--- config.mk ---
export PLATFORM = ihp-sg13g2
export DESIGN_NAME = coef_loader
export DESIGN_NICKNAME = d
export VERILOG_FILES = /design/src/rtl/coef_loader_pkg.sv /design/src/rtl/byte_packer.sv /design/src/rtl/coef_loader.sv
export SDC_FILE = /design/constraint.sdc
export NUM_CORES = 1
export LEC_CHECK = 0
export ABC_AREA = 1
export BUFFER_PORTS_ARGS = -buffer_cell sg13g2_buf_2
export CORE_MARGIN = 22
export CORE_UTILIZATION = 58
export DETAILED_ROUTE_END_ITERATION = 16
export PLACE_DENSITY = 0.87
export SKIP_CTS_REPAIR_TIMING = 1
export SYNTH_ARGS = -nofsm -noshare
export SYNTH_HDL_FRONTEND = slang
export SYNTH_HIERARCHICAL = 1
export SYNTH_SLANG_ARGS = --single-unit
--- constraint.sdc ---
create_clock -name clockext100MHz -period 4.4 [get_ports clockext100MHz]
set_input_delay 0.88 -clock clockext100MHz [delete_from_list [all_inputs] [get_ports clockext100MHz]]
set_output_delay 0.88 -clock clockext100MHz [all_outputs]
set_load 0.02 [all_outputs]
--- src/rtl/coef_loader_pkg.sv ---
// coef_loader_pkg
//   Shared definitions for the coefficient loader:
//   - default widths for the RAM write port and the byte packing ratio
//   - FSM state encoding used by coef_loader
package coef_loader_pkg;

  localparam int ADDR_W_DEFAULT         = 14;
  localparam int DATA_W_DEFAULT         = 36;
  localparam int BYTES_PER_WORD_DEFAULT = 5;

  typedef enum logic [1:0] {
    IDLE    = 2'd0,
    COLLECT = 2'd1,
    WRITE   = 2'd2,
    FINISH  = 2'd3
  } state_t;

endpackage

--- src/rtl/byte_packer.sv ---
// byte_packer
//   Assembles BYTES_PER_WORD bytes, MSB first, into one DATA_W-bit word.
//   Bytes are shifted in from the bottom; bits shifted past the top of the
//   word are dropped, which is how the upper nibble of the first byte of a
//   36-bit word disappears.
// Ports
//   clk        : clock, posedge
//   rst_n      : asynchronous active-low reset
//   clear      : synchronous restart of the byte counter (new load)
//   byte_en    : a byte is accepted this cycle
//   byte_in    : byte being accepted
//   word_valid : the byte accepted this cycle completes a word
//   word_out   : assembled word (holds the completed word from the next cycle)
module byte_packer
  import coef_loader_pkg::*;
#(
  parameter int DATA_W         = DATA_W_DEFAULT,
  parameter int BYTES_PER_WORD = BYTES_PER_WORD_DEFAULT
) (
  input  logic              clk,
  input  logic              rst_n,
  input  logic              clear,
  input  logic              byte_en,
  input  logic [7:0]        byte_in,
  output logic              word_valid,
  output logic [DATA_W-1:0] word_out
);

  localparam int CNT_W = (BYTES_PER_WORD > 1) ? $clog2(BYTES_PER_WORD) : 1;
  localparam logic [CNT_W-1:0] LAST_IDX = CNT_W'(BYTES_PER_WORD - 1);

  logic [CNT_W-1:0]  cnt_reg;
  logic [DATA_W-1:0] word_reg;
  logic [DATA_W-1:0] word_next;

  // Shift the new byte in at the bottom; the cast keeps the low DATA_W bits.
  assign word_next  = DATA_W'({word_reg, byte_in});
  assign word_valid = byte_en && (cnt_reg == LAST_IDX);
  assign word_out   = word_reg;

  always_ff @(posedge clk or negedge rst_n) begin
    if (!rst_n) begin
      cnt_reg  <= '0;
      word_reg <= '0;
    end else if (clear) begin
      cnt_reg  <= '0;
      word_reg <= '0;
    end else if (byte_en) begin
      word_reg <= word_next;
      cnt_reg  <= (cnt_reg == LAST_IDX) ? '0 : cnt_reg + 1'b1;
    end
  end

endmodule

--- src/rtl/coef_loader.sv ---
// coef_loader
//   Loads a block of coefficient words from a byte stream into the left or
//   right coefficient RAM bank. A load is requested with load_start, which
//   captures the bank, first address and word count. Each group of
//   BYTES_PER_WORD bytes becomes one word, written with a single-cycle
//   strobe on weL or weR; the address increments (wrapping) after each
//   write. done pulses for one cycle at the end of the load.
// Ports
//   clockext100MHz : clock, posedge
//   reset          : asynchronous active-low reset
//   load_start     : load request (ignored and flagged while busy)
//   sel_right      : target bank, 0 = left, 1 = right
//   start_addr     : first write address
//   num_words      : number of words to load (0 completes immediately)
//   byte_in/byte_valid/byte_ready : byte stream handshake
//   addr_wr/data_wr/weL/weR       : RAM write port
//   busy, done, start_ignored     : status
module coef_loader
  import coef_loader_pkg::*;
#(
  parameter int ADDR_W         = ADDR_W_DEFAULT,
  parameter int DATA_W         = DATA_W_DEFAULT,
  parameter int BYTES_PER_WORD = BYTES_PER_WORD_DEFAULT
) (
  input  logic              clockext100MHz,
  input  logic              reset,
  input  logic              load_start,
  input  logic              sel_right,
  input  logic [ADDR_W-1:0] start_addr,
  input  logic [ADDR_W:0]   num_words,
  input  logic [7:0]        byte_in,
  input  logic              byte_valid,
  output logic              byte_ready,
  output logic [ADDR_W-1:0] addr_wr,
  output logic [DATA_W-1:0] data_wr,
  output logic              weL,
  output logic              weR,
  output logic              busy,
  output logic              done,
  output logic              start_ignored
);

  state_t              state_reg, state_next;
  logic                sel_reg, sel_next;
  logic [ADDR_W-1:0]   addr_reg, addr_next;
  logic [ADDR_W:0]     remain_reg, remain_next;
  logic                ign_reg, ign_next;

  logic                start_accept;
  logic                byte_accept;
  logic                word_valid;
  logic [DATA_W-1:0]   word_out;
  logic [1:0]          bank_we;

  assign start_accept = load_start && (state_reg == IDLE);
  assign byte_ready   = (state_reg == COLLECT);
  assign byte_accept  = byte_valid && byte_ready;

  byte_packer #(
    .DATA_W        (DATA_W),
    .BYTES_PER_WORD(BYTES_PER_WORD)
  ) u_packer (
    .clk       (clockext100MHz),
    .rst_n     (reset),
    .clear     (start_accept),
    .byte_en   (byte_accept),
    .byte_in   (byte_in),
    .word_valid(word_valid),
    .word_out  (word_out)
  );

  always_ff @(posedge clockext100MHz or negedge reset) begin
    if (!reset) begin
      state_reg  <= IDLE;
      sel_reg    <= 1'b0;
      addr_reg   <= '0;
      remain_reg <= '0;
      ign_reg    <= 1'b0;
    end else begin
      state_reg  <= state_next;
      sel_reg    <= sel_next;
      addr_reg   <= addr_next;
      remain_reg <= remain_next;
      ign_reg    <= ign_next;
    end
  end

  always_comb begin
    state_next  = state_reg;
    sel_next    = sel_reg;
    addr_next   = addr_reg;
    remain_next = remain_reg;
    ign_next    = ign_reg;

    case (state_reg)
      IDLE: begin
        if (load_start) begin
          sel_next    = sel_right;
          addr_next   = start_addr;
          remain_next = num_words;
          ign_next    = 1'b0;
          state_next  = (num_words == '0) ? FINISH : COLLECT;
        end
      end
      COLLECT: begin
        // The last byte of a word moves us to WRITE on the same edge that
        // latches it into the packer, so data is ready in WRITE.
        if (word_valid) begin
          state_next = WRITE;
        end
      end
      WRITE: begin
        addr_next   = addr_reg + 1'b1;
        remain_next = remain_reg - 1'b1;
        state_next  = (remain_reg == (ADDR_W+1)'(1)) ? FINISH : COLLECT;
      end
      FINISH: begin
        state_next = IDLE;
      end
      default: begin
        state_next = IDLE;
      end
    endcase

    if (load_start && (state_reg != IDLE)) begin
      ign_next = 1'b1;
    end
  end

  // One strobe per bank; sel_reg picks exactly one, so both never fire.
  for (genvar gi = 0; gi < 2; gi++) begin : g_bank_we
    assign bank_we[gi] = (state_reg == WRITE) && (sel_reg == 1'(gi));
  end

  assign weL           = bank_we[0];
  assign weR           = bank_we[1];
  assign addr_wr       = addr_reg;
  assign data_wr       = word_out;
  assign busy          = (state_reg != IDLE);
  assign done          = (state_reg == FINISH);
  assign start_ignored = ign_reg;

endmodule

==> results of run 1 <==
==> metal layers <==
metal / part of all wire [%] / wire length (um) / GRT usage [%]
Metal4: 3.2 / 462 / 0.147
Metal3: 45 / 6520 / 13.8
Metal2: 52 / 7440 / 22.6
Metal5: 0 / 0 / 0
==> through the flow <==
step / total power (W) / cell area [sq um]
3_5_place_dp: 0.00224 / 7450
2_1_floorplan: 0.00194 / 6550
3_3_place_gp: 0.00220 / 7450
6_report: 0.00270 / 7880
5_1_grt: 0.00283 / 7880
4_1_cts: 0.00270 / 7880
==> area by class of cell <==
| cell class | instances | area, sq um |
|---|---|---|
| Multi-Input combinational cell | 268 | 2400 |
| Sequential cell | 72 | 3530 |
| Inverter | 67 | 392 |
| Clock buffer | 17 | 392 |
| Timing Repair Buffer | 131 | 1130 |
| Clock inverter | 8 | 43.5 |
| Fill cell | 511 | 2940 |
==> critical path, stage by stage, from the launching register on <==
cell,delay (ns)
dfrbpq_1,0.21
buf_1,0.20
inv_4,0.10
nor2_2,0.08
inv_2,0.10
nor2b_1,0.07
buf_2,0.11
==> power groups by stage <==
| stage | combinational [W] | clock (W) | sequential (W) |
|---|---|---|---|
| finish | 0.000833 | 0.000462 | 0.00140 |
| global route | 0.000912 | 0.000493 | 0.00142 |
| CTS | 0.000836 | 0.000466 | 0.00140 |
| detailed placement | 0.000831 | 0 | 0.00141 |
| global placement | 0.000803 | 0 | 0.00140 |
| floorplan | 0.000458 | 0 | 0.00148 |
==> cells in the mapped netlist, drive strengths merged <==
cell type / count / area share [%]
a21oi: 21 / 2.9
a221oi: 1 / 0.22
a21o: 6 / 1.2
inv: 67 / 6.0
nor4: 4 / 0.67
xnor2: 3 / 0.67
nor2: 26 / 3.2
and2: 3 / 0.42
mux2: 1 / 0.28
dfrbpq: 72 / 54
nor3: 10 / 1.6
nand3: 24 / 3.3
buf: 15 / 3.5
a22oi: 7 / 1.2
o21ai: 78 / 11
nand2: 63 / 7.1
nand3b: 3 / 0.58
nor2b: 4 / 0.55
nand2b: 10 / 1.4
nand4: 4 / 0.67
==> logic make-up after synthesis <==
kind of cell / share of synthesized area, %
AND/OR/NAND/NOR: 19.5
XOR/XNOR: 0.665
multiplexers: 0.277
AO/OA/AOI/OAI: 16.3
flip-flops: 53.9
buffers and inverters: 9.48
==> worst paths after layout <==
kind	start	endpoint	slack, ns	cells past startpoint
max	state_reg[1]	weR	2.31	6
min	u_packer/word_out[31]	u_packer/word_out[31]	0.29	2
max reg2reg	state_reg[0]	remain_reg[12]	2.47	13
min reg2reg	u_packer/word_out[31]	u_packer/word_out[31]	0.29	2
max in group asynchronous	reset	start_ignored	2.71	5
min in group asynchronous	reset	u_packer/word_out[18]	0.77	1
==> impl_metrics.toml, run 1 <==
[clock_tree]
path_clk_slew_ns = 0.03
cts-root-buf = "buf_4"
clk_latency_ns = 0.34
clock-sinks = 72
cts_buffer_depth = 2
h-tree-depth = 4
cts_buffers = 17
cts_tree = "done"

[outcome]
status = "finished with violations"
violations = "fanout limit"

[timing]
setup_viol = 0
final-hold-violation-count = 0
finalWorstSetupSlack_ns = 2.31
slew_viol_final = 0
worstMarginPinSlew_ns = 0.288
finalClockSkew_ns = 0.00667
drv_fanout = 1
grt_setup_unrepaired = "no"
period_minus_slack_ns = 2.09
post-route-period-util_pct = 47.6
fmax_ghz = 0.478
relSlewSlack_pct = 88.5
tns_ns = 0
holdWs_ns = 0.294

[power]
peakVddDrop_uv = 5390
p_seq_share_pct = 52.0
switching_share_pct = 31.5
internal_power_w = 0.00185
pwr-share-clk_pct = 17.1
powerDensity_nw_per_um2 = 342
power.leakage_nw = 232
power.switching_w = 0.000851
comb_power_share_pct = 30.9

[critical_path]
cp.arrival_ns = 1.21
worstSetupEndpointType = "primary output"
cp_max_fo = 8
critical_path_class = "reg -> out"
start_kind = "flip-flop"
crit_required_ns = 3.52

[cells_and_area]
final_common_cell = "buf_2"
area_delta_synth_final_pct = 20.4
stdcell_count = 563
diodes = 0
largest_reg_flops = 36
layout.nets = 599
finish.utilization_pct = 72.8
drive_gt1_share_pct = 22.7
layout_common_cells = "97 x buf_2, 78 x o21ai_1, 72 x dfrbpq_1, 70 x inv_1, 61 x nand2_1"

[global_routing]
antenna_found_initial = 0
overflow = 0
track_usage_pct = 8.87
grt_pass1_wl_mm = 21.9
grt_pass1_vias = 3418
grt_max_degree = 17

[die]
core_sq_um = 10800
die_h_um = 150
rows = 27
taps = 0
dieArea_sq_um = 22600
start_util_pct = 60.5
die_w_um = 150
ios = 98

[routing]
via_per_inst = 5.98
drt-wirelength-per-cell_um = 25.6
drc = 0
drt_wl_total_mm = 14.4
ant_nets = 0
firstDrtPassIters = 4
drtIter0Drc = 293
vias = 3368

[logic_synthesis]
syn_nets = 464
ys_types = 30
ys_seq_area_share_pct = 53.9
yosys_warnings = 4
avgSynthCellArea_sq_um = 15.5
synth_seq_cells = 72
syn_area_sq_um = 6550
synthCells = 422

[placed_design]
dp.cells = 538
dpl_worst_slack_ns = 2.02
dpl.hpwl_mm = 11.6
io_buffers = 97
gp_congestion = 0.545

[flow_run]
cap_violations = 0

[min_path]
hold_class = "reg -> reg"
Power figures use the tool's default switching activity.
==> run 2: changes to the inputs <==
- CORE_UTILIZATION: 58 -> 54
- PLACE_DENSITY: 0.87 -> 0.82
- clock period: 4.4 -> 2.1 ns (I/O delays scaled with it)
==> run 2 against run 1 <==
Net effect: the flow still finishes with violations (fanout limit); non-clock buffer count did not move; highest routed layer is now Metal5; cell count did not move; die area rose by 5.2%; critical endpoint is now remain_reg[6]; sequential share of layout area barely moved; largest power group unchanged; design area barely moved.
==> impl_metrics.toml, run 2 (synthesis results as in run 1) <==
[critical_path]
r2r_slack_ns = 0.29
reg2reg_depth = 13
worstSetupEndpointType = "flip-flop"
critical_path_class = "reg -> reg"
cp_max_fo = 8
cp.arrival_ns = 2.01
crit_required_ns = 2.30
start_kind = "flip-flop"

[cells_and_area]
layout_common_cells = "97 x buf_2, 78 x o21ai_1, 72 x dfrbpq_1, 70 x inv_1, 61 x nand2_1"
diodes = 0
area_delta_synth_final_pct = 20.4
final_common_cell = "buf_2"
n_fill_cell = 579
layout.nets = 599
largest_reg_flops = 36
drive_gt1_share_pct = 22.9
finish.utilization_pct = 67.8

[power]
powerDensity_nw_per_um2 = 714
peakVddDrop_uv = 7010
finalPower_w = 0.00563
power.leakage_nw = 282

[timing]
final-hold-violation-count = 0
finalWorstSetupSlack_ns = 0.293
grt_setup_unrepaired = "no"
period_minus_slack_ns = 1.81
drv_fanout = 1
worstMarginPinSlew_ns = 0.288
post-route-period-util_pct = 86.1
slew_viol_final = 0
fmax_ghz = 0.553
finalClockSkew_ns = 0.00262
relSlewSlack_pct = 88.5
setup_viol = 0
tns_ns = 0

[outcome]
violations = "fanout limit"
status = "finished with violations"

[die]
die_h_um = 154
ios = 98
core_sq_um = 11600
taps = 0
start_util_pct = 56.3
die_w_um = 154
rows = 28
dieArea_sq_um = 23800

[routing]
wl_metal2_mm = 7.22
via_per_inst = 5.90
drt-wirelength-per-cell_um = 25.3
drt_wl_total_mm = 14.3
drtIter0Drc = 210
wl_metal4_um = 441
wl_metal3_mm = 6.60
drc = 0
ant_nets = 0
vias = 3323
firstDrtPassIters = 4

[placed_design]
dpl_worst_slack_ns = 0.190
dpl.hpwl_mm = 11.5
io_buffers = 97
gp_congestion = 0.571

[flow_run]
cap_violations = 0

[clock_tree]
cts_buffers = 17
clk_latency_ns = 0.33
cts_buffer_depth = 2
cts_tree = "done"
path_clk_slew_ns = 0.03
cts-root-buf = "buf_4"
h-tree-depth = 4
clock-sinks = 72

[global_routing]
track_usage_pct = 8.27
overflow = 0
grt_pass1_wl_mm = 22.3
grt_max_degree = 17
grt_pass1_vias = 3486
antenna_found_initial = 0

[min_path]
hold_class = "in -> reg"
hold_depth = 3
-- run 2: worst paths after layout --
kind | startpoint | to
setup / recovery | state_reg[0] | remain_reg[6]
hold reg to reg | u_packer/word_out[35] | u_packer/word_out[35]
setup reg to reg | state_reg[0] | remain_reg[6]
max in group asynchronous | reset | addr_wr[9]
min in group asynchronous | reset | u_packer/word_out[6]
hold / removal | byte_in[0] | u_packer/word_out[0]
-- run 2: routing by layer --
layer   up-vias  global-route usage [%]  part of all wire (%)
Metal5        -                       0                 0.028
Metal4        2                       0                   3.1
Metal3       89                    13.2                    46
Metal2     1507                    20.8                    51
Metal1     1725                       -                     -
-- run 2: through the flow --
step	hold WS, ns	cells	instance area [sq um]
after global routing	0.231	563	7890
after CTS	0.240	563	7880
after global placement	0.281	538	7450
after floorplan	0.277	422	6550
final	0.255	563	7890
after detailed placement	0.284	538	7450
-- run 2: critical path, cell delays in order, from the launching register on --
cell and delay (ns):
dfrbpq_1 0.21, inv_1 0.07, nor2_1 0.11, inv_1 0.10, nor2b_2 0.15, inv_8 0.05, nor2_1 0.09, inv_1 0.05
a22oi_1 0.12, nand2_2 0.12, inv_1 0.15, buf_1 0.19, buf_1 0.18, a22oi_1 0.08
-- run 2: cell type report --
| type | count | area [sq um] | area share (%) |
|---|---|---|---|
| timing repair buffer | 131 | 1130 | 14.3 |
| clock inverter | 8 | 43.5 | 0.552 |
| sequential | 72 | 3530 | 44.7 |
| clock buffer | 17 | 392 | 4.97 |
| inverter | 67 | 392 | 4.97 |
| multi-input combinational | 268 | 2400 | 30.5 |
-- run 2: power by group --
group	internal (W)	switching, W
logic	0.000624	0.00111
registers	0.00266	0.000281
clock network	0.000584	0.000372
total	0.00387	0.00176
==> run 3: changes to the inputs <==
- RECOVER_POWER: default -> 25
==> run 3 against run 2 <==
Net effect: clock skew is the same; setup slack is the same; register-to-register slack is essentially flat; sequential share of layout area is essentially flat; the flow still finishes with violations (fanout limit); wire length is essentially flat.
==> impl_metrics.toml, run 3 (synthesis results as in run 1) <==
[routing]
firstDrtPassIters = 4
via_per_inst = 5.89
ant_nets = 0
drtIter0Drc = 210
vias = 3318
drt_wl_total_mm = 14.3
drc = 0
drt-wirelength-per-cell_um = 25.3

[placed_design]
dpl_worst_slack_ns = 0.190
dp.cells = 538
io_buffers = 97
dpl.hpwl_mm = 11.5
gp_congestion = 0.571

[flow_run]
cap_violations = 0

[die]
ios = 98
rows = 28
die_w_um = 154
core_sq_um = 11600
die_h_um = 154
start_util_pct = 56.3
taps = 0
dieArea_sq_um = 23800

[cells_and_area]
layout.nets = 599
final_common_cell = "buf_2"
stdcell_count = 563
diodes = 0
largest_reg_flops = 36
drive_gt1_share_pct = 22.7
finish.utilization_pct = 67.8
area_delta_synth_final_pct = 20.4
layout_common_cells = "96 x buf_2, 78 x o21ai_1, 72 x dfrbpq_1, 70 x inv_1, 61 x nand2_1"

[timing]
holdWs_ns = 0.255
relSlewSlack_pct = 88.5
fmax_ghz = 0.553
setup_viol = 0
tns_ns = 0
post-route-period-util_pct = 86.1
drv_fanout = 1
grt_setup_unrepaired = "no"
slew_viol_final = 0
finalClockSkew_ns = 0.00262
final-hold-violation-count = 0
finalWorstSetupSlack_ns = 0.293
worstMarginPinSlew_ns = 0.288
period_minus_slack_ns = 1.81

[power]
powerDensity_nw_per_um2 = 714
peakVddDrop_uv = 7010
power.leakage_nw = 282

[critical_path]
cp.arrival_ns = 2.01
cp-startpoint = "state_reg[0]"
critical_path_class = "reg -> reg"
start_kind = "flip-flop"
r2r_start = "state_reg[0]"
r2r_slack_ns = 0.29
crit_required_ns = 2.30
worstSetupEndpointType = "flip-flop"
reg2reg_depth = 13
cp_max_fo = 8
reg2reg_to = "remain_reg[6]"

[global_routing]
grt_max_degree = 17
grt_pass1_wl_mm = 22.3
overflow = 0
track_usage_pct = 8.27
grt_pass1_vias = 3486
antenna_found_initial = 0

[min_path]
hold_depth = 3
hold_class = "in -> reg"
hold_end = "u_packer/word_out[0]"
min_from = "byte_in[0]"

[clock_tree]
cts_tree = "done"
h-tree-depth = 4
path_clk_slew_ns = 0.03
clock-sinks = 72
cts-root-buf = "buf_4"
clk_latency_ns = 0.33
cts_buffer_depth = 2
cts_buffers = 17

[outcome]
status = "finished with violations"
violations = "fanout limit"
run 3: power breakdown:
part | switching, W | internal [W] | total, W
clock network | 0.000372 | 0.000584 | 0.000957
registers | 0.000281 | 0.00266 | 0.00294
logic | 0.00111 | 0.000624 | 0.00174
total | 0.00176 | 0.00387 | 0.00563
run 3: metrics by stage:
step,instance area (sq um),total power [W]
after global routing,7880,0.00593
after global placement,7450,0.00462
after floorplan,6550,0.00406
after CTS,7880,0.00566
final,7880,0.00563
after detailed placement,7450,0.00469
run 3: worst max-delay path, stage by stage, from the launching register on:
cell      delay, ns
dfrbpq_1       0.21
inv_1          0.07
nor2_1         0.11
inv_1          0.10
nor2b_2        0.15
inv_8          0.05
nor2_1         0.09
inv_1          0.05
a22oi_1        0.12
nand2_2        0.12
inv_1          0.15
buf_1          0.19
buf_1          0.18
a22oi_1        0.08
run 3: worst max path at each step:
| stage | end | slack (ns) | cells past startpoint |
|---|---|---|---|
| CTS | remain_reg[6] | 0.19 | 13 |
| global route | remain_reg[6] | 0.07 | 13 |
| floorplan | remain_reg[10] | 0.40 | 14 |
| finish | remain_reg[6] | 0.29 | 13 |
| global placement | remain_reg[6] | 0.24 | 11 |
| detailed placement | remain_reg[6] | 0.19 | 11 |
run 3: layer usage:
| layer | part of all wire (%) | GRT usage [%] | wire length [um] |
|---|---|---|---|
| Metal5 | 0.028 | 0 | 4 |
| Metal4 | 3.1 | 0 | 442 |
| Metal3 | 46 | 13.2 | 6590 |
| Metal2 | 51 | 20.8 | 7220 |
run 3: layout make-up:
cell class	count	area, sq um
Clock buffer	17	392
Clock inverter	8	43.5
Fill cell	580	3750
Inverter	67	392
Multi-Input combinational cell	268	2400
Sequential cell	72	3530
Timing Repair Buffer	131	1120
